### config.mk
export PLATFORM = asap7
export DESIGN_NAME = ste_avg_ctrl
export DESIGN_NICKNAME = d
export VERILOG_FILES = /design/src/rtl/ste_avg_ctrl.sv
export SDC_FILE = /design/constraint.sdc
export NUM_CORES = 1
export LEC_CHECK = 0
export BUFFER_PORTS_ARGS = -buffer_cell BUFx3_ASAP7_75t_R
export CELL_PAD_IN_SITES_DETAIL_PLACEMENT = 1
export CELL_PAD_IN_SITES_GLOBAL_PLACEMENT = 1
export CORE_MARGIN = 1.5
export CORE_UTILIZATION = 48
export CORNER = BC
export DETAILED_ROUTE_END_ITERATION = 7
export PLACE_DENSITY_LB_ADDON = 0.08
export SKIP_CTS_REPAIR_TIMING = 1
export SYNTH_ARGS = -nofsm -noshare
export SYNTH_HDL_FRONTEND = slang
export SYNTH_SLANG_ARGS = --single-unit
### constraint.sdc
# times in ps, capacitances in fF
create_clock -name clk -period 400 [get_ports clk]
set_input_delay 60 -clock clk [delete_from_list [all_inputs] [get_ports clk]]
set_output_delay 60 -clock clk [all_outputs]
set_load 2 [all_outputs]
### src/rtl/ste_avg_ctrl.sv
// Run controller for the 1st-order IIR averager: clears it on start, gates sample
// strobes into it, discards a settling period, then captures decimated results.
module ste_avg_ctrl #(
    parameter int DATA_W   = 16,
    parameter int CNT_W    = 16,
    parameter int DEC_W    = 8,
    parameter int SETTLE_N = 32
) (
    input  logic              clk,
    input  logic              rst_n,
    input  logic              start_i,
    input  logic              stop_i,
    input  logic              smp_vld_i,
    input  logic [CNT_W-1:0]  num_smp_i,
    input  logic [DEC_W-1:0]  dec_i,
    output logic              avg_clr_o,
    output logic              avg_en_o,
    input  logic [DATA_W-1:0] avg_dout_i,
    output logic [DATA_W-1:0] result_o,
    output logic              result_vld_o,
    output logic              settled_o,
    output logic              busy_o,
    output logic              done_o,
    output logic [CNT_W-1:0]  smp_cnt_o
);

    typedef enum logic [2:0] {
        S_IDLE,
        S_CLEAR,
        S_SETTLE,
        S_RUN,
        S_DONE
    } state_e;

    // Settle counter holds 0..SETTLE_N-1; the SETTLE_N-th strobe leaves SETTLE.
    localparam int SET_W = (SETTLE_N > 1) ? $clog2(SETTLE_N) : 1;
    localparam logic [SET_W-1:0] SET_LAST = SET_W'((SETTLE_N > 0) ? (SETTLE_N - 1) : 0);

    state_e             state_q, state_d;
    logic [SET_W-1:0]   settle_cnt_q, settle_cnt_d;
    logic [DEC_W-1:0]   dec_cnt_q, dec_cnt_d;
    logic [DEC_W-1:0]   dec_q, dec_d;
    logic [CNT_W-1:0]   num_q, num_d;
    logic [CNT_W-1:0]   smp_cnt_q, smp_cnt_d;
    logic [DATA_W-1:0]  result_q, result_d;
    logic               result_vld_q, result_vld_d;

    logic accept_set;
    logic accept_run;
    logic last_smp;
    logic capture;

    always_comb begin
        accept_set = smp_vld_i & ~stop_i & (state_q == S_SETTLE);
        accept_run = smp_vld_i & ~stop_i & (state_q == S_RUN);
        // With a programmed length, smp_cnt never exceeds num_q, so saturation cannot mask the last sample.
        last_smp   = (num_q != '0) && (smp_cnt_q == (num_q - CNT_W'(1)));
        capture    = accept_run & ((dec_cnt_q == '0) | last_smp);
    end

    always_comb begin
        state_d      = state_q;
        settle_cnt_d = settle_cnt_q;
        dec_cnt_d    = dec_cnt_q;
        dec_d        = dec_q;
        num_d        = num_q;
        smp_cnt_d    = smp_cnt_q;
        result_d     = capture ? avg_dout_i : result_q;
        result_vld_d = capture;

        case (state_q)
            S_IDLE: begin
                if (start_i && !stop_i) begin
                    state_d      = S_CLEAR;
                    num_d        = num_smp_i;
                    dec_d        = dec_i;
                    settle_cnt_d = '0;
                    dec_cnt_d    = '0;
                    smp_cnt_d    = '0;
                end
            end
            S_CLEAR: begin
                if (stop_i) begin
                    state_d = S_IDLE;
                end else if (SETTLE_N > 0) begin
                    state_d = S_SETTLE;
                end else begin
                    state_d = S_RUN;
                end
            end
            S_SETTLE: begin
                if (stop_i) begin
                    state_d = S_IDLE;
                end else if (accept_set) begin
                    if (settle_cnt_q == SET_LAST) begin
                        state_d = S_RUN;
                    end else begin
                        settle_cnt_d = settle_cnt_q + SET_W'(1);
                    end
                end
            end
            S_RUN: begin
                if (stop_i) begin
                    state_d = S_IDLE;
                end else if (accept_run) begin
                    dec_cnt_d = (dec_cnt_q == dec_q) ? '0 : dec_cnt_q + DEC_W'(1);
                    if (smp_cnt_q != '1) begin
                        smp_cnt_d = smp_cnt_q + CNT_W'(1);
                    end
                    if (last_smp) begin
                        state_d = S_DONE;
                    end
                end
            end
            S_DONE: begin
                state_d = S_IDLE;
            end
            default: begin
                state_d = S_IDLE;
            end
        endcase
    end

    always_ff @(posedge clk or negedge rst_n) begin
        if (!rst_n) begin
            state_q      <= S_IDLE;
            settle_cnt_q <= '0;
            dec_cnt_q    <= '0;
            dec_q        <= '0;
            num_q        <= '0;
            smp_cnt_q    <= '0;
            result_q     <= '0;
            result_vld_q <= 1'b0;
        end else begin
            state_q      <= state_d;
            settle_cnt_q <= settle_cnt_d;
            dec_cnt_q    <= dec_cnt_d;
            dec_q        <= dec_d;
            num_q        <= num_d;
            smp_cnt_q    <= smp_cnt_d;
            result_q     <= result_d;
            result_vld_q <= result_vld_d;
        end
    end

    always_comb begin
        avg_en_o     = accept_set | accept_run;
        avg_clr_o    = (state_q == S_CLEAR);
        settled_o    = (state_q == S_RUN);
        busy_o       = (state_q != S_IDLE);
        done_o       = (state_q == S_DONE);
        smp_cnt_o    = smp_cnt_q;
        result_o     = result_q;
        result_vld_o = result_vld_q;
    end

endmodule
==> results of run 1 <==
power groups by stage:
| stage | sequential, uW | combinational [uW] | clock, uW |
|---|---|---|---|
| 3_3_place_gp | 540 | 760 | 0 |
| 3_5_place_dp | 543 | 772 | 0 |
| 2_1_floorplan | 491 | 662 | 0 |
| 4_1_cts | 536 | 774 | 208 |
| 6_report | 537 | 772 | 205 |
| 5_1_grt | 546 | 805 | 217 |
worst max-delay path, stage by stage (launching register included):
cell         delay, ps
DFFASRHQNx1         63
INVx1               25
OR3x1               26
INVx1               42
AOI22x1             32
OAI21x1             42
OR2x6               38
OR4x1               31
NAND2x1              9
metal layers:
layer  wire length, um  vias to the layer above  track usage (%)
M7                   0                        -                0
M5                  40                        0             2.23
M3                 720                      248             17.2
M6                   0                        0                0
M1                   -                     1787                -
M4                 125                       48             2.79
M2                 566                     2680             18.7
area by class of cell:
class / instances / area (um^2) / area share (%)
clock inverters: 1 / 0.0875 / 0.114
repair buffers: 86 / 7.52 / 9.78
flip-flops and latches: 73 / 27.7 / 36.0
inverters: 58 / 2.54 / 3.30
tie cells: 73 / 3.19 / 4.15
well taps: 84 / 2.45 / 3.18
clock buffers: 13 / 1.74 / 2.26
multi-input cells: 298 / 31.7 / 41.2
layout by cell type, fill, tap and decap left out, types with 18 or more instances in the layout:
master,instances
DFFASRHQNx1,73
XNOR2x2,21
INVx1,58
NOR2x1,29
AO21x1,49
OAI21x1,22
TIEHIx1,73
OA21x2,23
AND3x1,18
BUFx3,86
stage by stage:
stage	instances	setup slack, ps	instance area [um^2]	total power [uW]
after floorplan	524	119	67.1	1150
after global placement	672	88.2	75.1	1300
after detailed placement	672	81.3	75.1	1310
after CTS	686	78.1	76.9	1520
after global routing	686	63.4	76.9	1570
final	686	73.2	76.9	1510
flip-flops by register name, indices dropped and copies added (netlist names):
name          flops
num_q            16
result_o         16
smp_cnt_o        16
dec_cnt_q         8
dec_q             8
settle_cnt_q      5
state_q           3
result_vld_o      1
cells by family after synthesis:
group | after synthesis
compound gates | 133
other cells | 1
flops | 73
simple gates | 138
buf+inv | 80
xor+xnor | 27
path summary, 6_finish.rpt:
kind,start,to,slack [ps]
setup / recovery,state_q[2],smp_cnt_o[12],73
hold / removal,avg_dout_i[5],result_o[5],23
setup reg to reg,state_q[2],smp_cnt_o[12],73
hold reg to reg,dec_cnt_q[7],dec_cnt_q[7],45
max in group asynchronous,rst_n,num_q[0],304
min in group asynchronous,rst_n,result_o[8],28
==> impl_results.md, run 1 <==
* Rel. slew slack at 28.0%
* Diode count at 0
* Gpl congestion at 0.553
* Period utilization at 81.7%
* Slew @ Worst Pin at 231 ps
* Req. time, crit path at 433 ps
* Crit Path Class: flop to flop
* Number of endpoints failing setup at the final stage at 0
* XOR/XNOR Fraction of Synth Area at 6.78%
* Die Width at 14.5 um
* Crit path capture type: flop
* IO buf count at 82
* Die Y at 14.5 um
* Compound-Gate Fraction of Synth Area at 22.1%
* Clk root buf: BUFx4
* H-tree Lvls at 3
* Top-count cell post-synth: DFFASRHQNx1
* Sw Ratio at 38.5%
* Synth Instances at 452
* Final Hold Vio Count at 0
* Startpoint Class: flop
* Clk pwr share at 13.6%
* Flop pwr share at 35.4%
* Slew Viols, Final at 0
* Nets at 644
* CTS Buffer Depth at 2
* Num CTS Buffers at 9
* Clk slew on worst S/H paths at 17 ps
* Post-synthesis simple-gate area fraction at 20.7%
* Post-DP HPWL at 1120 um
* Synth cell count leaders: DFFASRHQNx1 (73), INVx1 (58), AO21x1 (49), NOR2x1 (29), OA21x2 (23)
* Hold Worst Slack at 22.6 ps
* Die area at 211 um^2
* Gr usage total at 8.41%
* Setup TNS at 0 ps
* Drt wl/cell at 2.12 um
* Min-Delay Path Class: input port to flop
* Combinational Power Share at 51.0%
* Fmax at 3.06 GHz
* Main combinational cell family by area after synthesis: compound AO/OA/AOI/OAI gates
* Layout filler cell count at 989
* Net Sw Power at 583 uW
* Largest area contributor in the netlist: DFFASRHQNx1
* P&R area growth vs syn at 20.4%
* Internal power at 932 uW
* Outcome: finished, final reports clean
* Maximum vdd drop at 4.92 mV
* Clk sinks at 73
* Crit path arrival time at 360 ps
* RSZ-0062 raised after global routing: false
* Pwr/cell area at 19700 mW/mm^2
* Sequential area share after synthesis at 43.3%
* Initial Utilization at 49.0%
* Remaining DRCs at 0
* Vias in the first global route at 4497
* Vias/cell at 6.94
* Final Util at 59.0%
* Row cnt at 42
* Top cell type's share of synthesized area at 43.3%
* Largest net degree at the start of global routing at 74
* Via count at 4763
* Count of warnings emitted by yosys at 1
* Synth top area cells: DFFASRHQNx1 (43%), AO21x1 (6.7%), XNOR2x2 (5.3%)
* Fin crit period at 327 ps
* Worst skew pair latency at 47 ps
* CTS tree: built
* Initial drt markers at 145
* Post-DRT Antenna Nets at 0
* Leak at 0.0388 uW
* Post-synthesis adder-cell area fraction at 0%
* Post-Synthesis Cell Area at 63.9 um^2
* Library cells used by synthesis at 37
* Total gr overflow at 0
* Post-synth top flop: DFFASRHQNx1
* First-pass GRT wire length at 2310 um
* Max cap viols at 0
* Share of layout cells above drive strength 1 at 31.4%
* DR pass1 iterations at 4
* Worst-case clock skew at 3.26 ps
* Top Ports at 83
* R2R depth at 8
* Syn avg cell area at 0.141 um^2
* Total Wirelength at 1450 um
* Core area at 130 um^2
* Number of synthesized register bits at 73
* CP max FO at 17
* Synth async-reset ratio at 100%
* Hold Path Cell Cnt at 2
Note: power is estimated with default switching activity, not from simulation.
==> run 2: changes to the inputs <==
Settings changed: CORE_UTILIZATION 48 to 41.
Clock period 400 ps to 299 ps, I/O delays scaled along.
==> impl_results.md, run 2 (same netlist as run 1, synthesis figures left out) <==
* Slew @ Worst Pin at 193 ps (was 231 ps)
* Crit path arrival time at 333 ps (was 360 ps)
* Vias/cell at 6.80 (was 6.94)
* Die Width at 15.5 um (was 14.5 um)
* Initial drt markers at 112 (was 145)
* Slew Viols, Final at 0 (unchanged)
* Fin crit period at 289 ps (was 327 ps)
* Clk pwr share at 12.7% (was 13.6%)
* Clk sinks at 73 (unchanged)
* Num CTS Buffers at 9 (unchanged)
* Clk slew on worst S/H paths at 19 ps (was 17 ps)
* Min-Delay Path Class: input port to flop (unchanged)
* Initial Utilization at 42.3% (was 49.0%)
* Final Hold Vio Count at 0 (unchanged)
* Commonest non-fill, non-tap cells in the layout: BUFx3 (107), DFFASRHQNx1 (73), TIEHIx1 (73), INVx1 (58), AO21x1 (49) (was BUFx3 (86), DFFASRHQNx1 (73), TIEHIx1 (73), INVx1 (58), AO21x1 (49))
* Nets at 666 (was 644)
* Pwr/cell area at 26300 mW/mm^2 (was 19700 mW/mm^2)
* CTS Buffer Depth at 2 (unchanged)
* Final Power at 2080 uW (was 1510 uW)
* Crit path capture type: flop (unchanged)
* WHS Endpoint: result_o[9] (was result_o[5])
* P&R area growth vs syn at 23.6% (was 20.4%)
* CP Cell Sequence: AND4x2 -> AND2x4 -> AND2x2 -> XNOR2x2 -> OR5x1 -> OR4x2 -> AO32x1 (was INVx1 -> OR3x1 -> INVx1 -> AOI22x1 -> OAI21x1 -> OR2x6 -> OR4x1 -> NAND2x1)
* Routed wl M4 at 121 um (was 125 um)
* Vias in the first global route at 4533 (was 4497)
* Maximum vdd drop at 4.46 mV (was 4.92 mV)
* Flop pwr share at 31.5% (was 35.4%)
* Leak at 0.0411 uW (was 0.0388 uW)
* R2r startpoint: num_q[0] (was state_q[2])
* Crit Path Class: flop to flop (unchanged)
* Startpoint Class: flop (unchanged)
* Via count at 4870 (was 4763)
* Outcome: finished, final reports clean (unchanged)
* Top Ports at 83 (unchanged)
* Sw Ratio at 38.9% (was 38.5%)
* Worst-case clock skew at 4.13 ps (was 3.26 ps)
* Remaining DRCs at 0 (unchanged)
* Setup TNS at 0 ps (unchanged)
* Slowest stage delay, CP at 56 ps (was 63 ps)
* Slowest-stage cell, CP: DFFASRHQNx1 (unchanged)
* Die Y at 15.5 um (was 14.5 um)
* Total Wirelength at 1500 um (was 1450 um)
* Combinational Power Share at 55.8% (was 51.0%)
* Final Util at 52.4% (was 59.0%)
* Core area at 151 um^2 (was 130 um^2)
* Gpl congestion at 0.561 (was 0.553)
* Diode count at 0 (unchanged)
* H-tree Lvls at 3 (unchanged)
* Internal power at 1270 uW (was 932 uW)
* Req. time, crit path at 343 ps (was 433 ps)
* Rel. slew slack at 39.8% (was 28.0%)
* Gr usage total at 7.60% (was 8.41%)
* Routed wire length on M3 at 715 um (was 720 um)
* WP buf/inv at 0 (was 2)
* RR Endpoint: result_o[15] (was smp_cnt_o[12])
* Number of endpoints failing setup at the final stage at 0 (unchanged)
* IO buf count at 82 (unchanged)
* Internal reg-to-reg setup slack at 10 ps (was 73 ps)
* Hold Path Origin: avg_dout_i[9] (was avg_dout_i[5])
* First-pass GRT wire length at 2370 um (was 2310 um)
* Routed M2 length at 611 um (was 566 um)
* Net Sw Power at 810 uW (was 583 uW)
* Commonest non-fill, non-tap cell in the layout: BUFx3 (unchanged)
* Period utilization at 96.7% (was 81.7%)
* RSZ-0062 raised after global routing: false (unchanged)
* Fmax at 3.46 GHz (was 3.06 GHz)
* Drt wl/cell at 2.09 um (was 2.12 um)
* Largest net degree at the start of global routing at 74 (unchanged)
* Max cap viols at 0 (unchanged)
* Clk root buf: BUFx4 (unchanged)
* DR pass1 iterations at 2 (was 4)
* R2R depth at 7 (was 8)
* Die area at 240 um^2 (was 211 um^2)
* Post-DRT Antenna Nets at 0 (unchanged)
* CP max FO at 16 (was 17)
* Worst skew pair latency at 49 ps (was 47 ps)
* Row cnt at 45 (was 42)
* Crit-path leading delay family: simple AND/OR/NAND/NOR gates (unchanged)
* Post-DP HPWL at 1150 um (was 1120 um)
* Share of layout cells above drive strength 1 at 34.0% (was 31.4%)
* CTS tree: built (unchanged)
* Hold Path Cell Cnt at 2 (unchanged)
* Total gr overflow at 0 (unchanged)
-- run 2: changes by cell type in the layout (fill, tap and decap cells not counted), sizes merged --
| cell | delta |
|---|---|
| INV | +4 |
| BUF | +20 |
-- run 2: how the worst max path moves through the flow --
| stage | start | end | slack, ps | cells past startpoint |
|---|---|---|---|---|
| after floorplan | num_q[8] | result_o[10] | 18 | 8 |
| after global placement | num_q[0] | result_o[11] | 20 | 7 |
| after detailed placement | num_q[0] | result_o[10] | 16 | 7 |
| after CTS | num_q[0] | result_o[8] | 13 | 7 |
| after global routing | num_q[0] | result_o[8] | 5 | 7 |
| final | num_q[0] | result_o[15] | 10 | 7 |
-- run 2: per-layer routing --
| layer | vias to the layer above | share of wire [%] | track usage [%] |
|---|---|---|---|
| M1 | 1833 | - | - |
| M2 | 2742 | 41 | 17.8 |
| M3 | 252 | 48 | 14.5 |
| M4 | 43 | 8.1 | 2.47 |
| M5 | 0 | 3.1 | 2.39 |
| M6 | 0 | 0 | 0 |
| M7 | - | 0 | 0 |
-- run 2: power groups by stage --
stage               clock network [uW]  registers [uW]  logic [uW]
global route                       279             664        1210
floorplan                            0             657         886
CTS                                268             655        1170
global placement                     0             661        1150
detailed placement                   0             665        1160
finish                             265             654        1160
-- run 2: final cells by class --
| type | instances | area [um^2] |
|---|---|---|
| clock buffer | 11 | 1.33 |
| clock inverter | 5 | 0.437 |
| fill | 1066 | 71.9 |
| inverter | 58 | 2.54 |
| multi-input combinational | 298 | 31.7 |
| sequential | 73 | 27.7 |
| tap | 90 | 2.62 |
| tie | 73 | 3.19 |
| timing repair buffer | 108 | 9.51 |
-- run 2: through the flow --
stage	area [um^2]	worst slack (ps)	hold WS, ps	std cells
floorplan	67.1	17.9	27.9	524
global placement	77.2	19.7	44.3	700
detailed placement	77.2	16.4	44.6	700
CTS	79.0	13.0	3.97	716
global route	79.0	5.08	1.44	716
finish	79.0	9.81	5.48	716
==> run 3: changes to the inputs <==
==> constraint.sdc (replaced) <==
# times in ps, capacitances in fF
create_clock -name clk -period 299 [get_ports clk]
set_input_delay 14.95 -clock clk [delete_from_list [all_inputs] [get_ports clk]]
set_output_delay 14.95 -clock clk [all_outputs]
set_load 2 [all_outputs]
==> impl_results.md, run 3 (same netlist as run 1, synthesis figures left out) <==
* Multi-input combinational cell area at 31.7 um^2 (unchanged)
* Max cap viols at 0 (unchanged)
* Via count at 5468 (was 4870)
* Layout filler cell count at 1160 (was 1066)
* Post-DRT Antenna Nets at 0 (unchanged)
* R2R depth at 7 (unchanged)
* Largest net degree at the start of global routing at 74 (unchanged)
* CTS tree: built (unchanged)
* Slew @ Worst Pin at 199 ps (was 193 ps)
* Fmax at 3.44 GHz (was 3.46 GHz)
* Final setup margin at 8.44 ps (was 9.81 ps)
* Die area at 240 um^2 (unchanged)
* Leak at 0.0461 uW (was 0.0411 uW)
* Post-DP HPWL at 1170 um (was 1150 um)
* Startpoint Class: flop (unchanged)
* RR Endpoint: result_o[0] (was result_o[15])
* Crit path capture type: flop (unchanged)
* IO buf count at 82 (unchanged)
* First-pass GRT wire length at 2400 um (was 2370 um)
* Clk sinks at 73 (unchanged)
* R2r startpoint: num_q[0] (unchanged)
* Gpl congestion at 0.565 (was 0.561)
* Min-Delay Path Class: input port to asynchronous set/reset pin (was input port to flop)
* Slew Viols, Final at 0 (unchanged)
* Core area at 151 um^2 (unchanged)
* Rel. slew slack at 38.0% (was 39.8%)
* Vias/cell at 6.61 (was 6.80)
* Commonest non-fill, non-tap cells in the layout: BUFx2 (111), BUFx3 (108), DFFASRHQNx1 (73), TIEHIx1 (73), INVx1 (58) (was BUFx3 (107), DFFASRHQNx1 (73), TIEHIx1 (73), INVx1 (58), AO21x1 (49))
* Diode count at 0 (unchanged)
* Top Ports at 83 (unchanged)
* Req. time, crit path at 341 ps (was 343 ps)
* CP max FO at 16 (unchanged)
* Internal reg-to-reg setup slack at 8 ps (was 10 ps)
* Post-Place Setup Slack at 16.0 ps (was 16.4 ps)
* P&R area growth vs syn at 36.5% (was 23.6%)
* DR pass1 iterations at 4 (was 2)
* Pwr/cell area at 25100 mW/mm^2 (was 26300 mW/mm^2)
* Clk slew on worst S/H paths at 19 ps (about the same)
* Remaining DRCs at 0 (unchanged)
* Failing checks: negative hold slack
* Vias in the first global route at 4706 (was 4533)
* Worst-case clock skew at 3.48 ps (was 4.13 ps)
* Row cnt at 45 (unchanged)
* Gr usage total at 7.72% (was 7.60%)
* Sequential Area at 27.7 um^2 (unchanged)
* RSZ-0062 raised after global routing: false (unchanged)
* Final Hold Vio Count at 3 (was 0)
* Outcome: finished, violations left (was finished, final reports clean)
* Setup TNS at 0 ps (unchanged)
* Die Y at 15.5 um (unchanged)
* Die Width at 15.5 um (unchanged)
* Share of layout cells above drive strength 1 at 44.0% (was 34.0%)
* Maximum vdd drop at 4.79 mV (was 4.46 mV)
* Drt wl/cell at 2.10 um (was 2.09 um)
* Worst skew pair latency at 48 ps (was 49 ps)
* Routed wl M4 at 138 um (was 121 um)
* Number of endpoints failing setup at the final stage at 0 (unchanged)
* Initial drt markers at 125 (was 112)
* Crit Path Class: flop to flop (unchanged)
* Commonest non-fill, non-tap cell in the layout: BUFx2 (was BUFx3)
* Clk root buf: BUFx4 (unchanged)
* Fin crit period at 291 ps (was 289 ps)
* Routed wire length on M3 at 893 um (was 715 um)
* H-tree Lvls at 3 (unchanged)
* Hold Worst Slack at -8.72 ps (was 5.48 ps)
* Num CTS Buffers at 9 (unchanged)
* Total Wirelength at 1740 um (was 1500 um)
* Routed M2 length at 640 um (was 611 um)
* Period utilization at 97.2% (was 96.7%)
* Total gr overflow at 0 (unchanged)
* Crit path arrival time at 333 ps (about the same)
* CTS Buffer Depth at 2 (unchanged)
* Nets at 777 (was 666)
* Initial Utilization at 42.3% (unchanged)
run 3: changes by cell type in the layout (fill, tap and decap cells not counted):
cell	before	now
BUFx12	1	2
INVx3	2	1
INVx4	1	2
INVx5	2	0
BUFx3	107	108
BUFx2	0	111
run 3: worst max path at each step:
stage,slack [ps],depth (start not counted),startpoint,end
6_report,8,7,num_q[0],result_o[0]
5_1_grt,4,7,num_q[0],result_o[0]
4_1_cts,12,7,num_q[0],result_o[3]
3_5_place_dp,16,7,num_q[0],result_o[3]
3_3_place_gp,20,7,num_q[0],result_o[11]
2_1_floorplan,18,8,num_q[8],result_o[10]
run 3: power breakdown:
part           leakage, uW  internal [uW]  switching [uW]
Clock              0.00152            142             139
Sequential         0.00795            516             136
Combinational       0.0366            694             560
Total               0.0461           1350             835
run 3: area by class of cell:
cell class	instances	area share (%)
Sequential cell	73	31.7
Clock inverter	3	0.284
Tie cell	73	3.66
Inverter	58	2.91
Clock buffer	13	1.87
Multi-Input combinational cell	298	36.4
Timing Repair Buffer	219	20.2
Tap cell	90	3.01
run 3: metrics by stage:
stage	hold WS [ps]	instances	util, %	area, um^2	power [uW]
floorplan	-1.95	524	-	67.1	1540
global placement	27.9	701	51.2	77.3	1820
detailed placement	28.1	701	51.2	77.3	1830
CTS	-26.2	717	52.5	79.2	2110
global route	-3.41	827	57.8	87.2	2270
finish	-8.72	827	57.8	87.2	2190
run 3: per-layer routing:
metal | part of all wire, % | GRT usage [%]
M4 | 7.9 | 2.07
M6 | 0 | 0
M2 | 37 | 17.8
M5 | 3.9 | 2.70
M3 | 51 | 15.1
M7 | 0 | 0
run 3: critical path, cell delays in order, from the launching register on:
cell and delay (ps):
DFFASRHQNx1 56, AND4x2 41, AND2x4 22, AND2x2 19
XNOR2x2 25, OR5x1 37, OR4x2 49, AO32x1 31
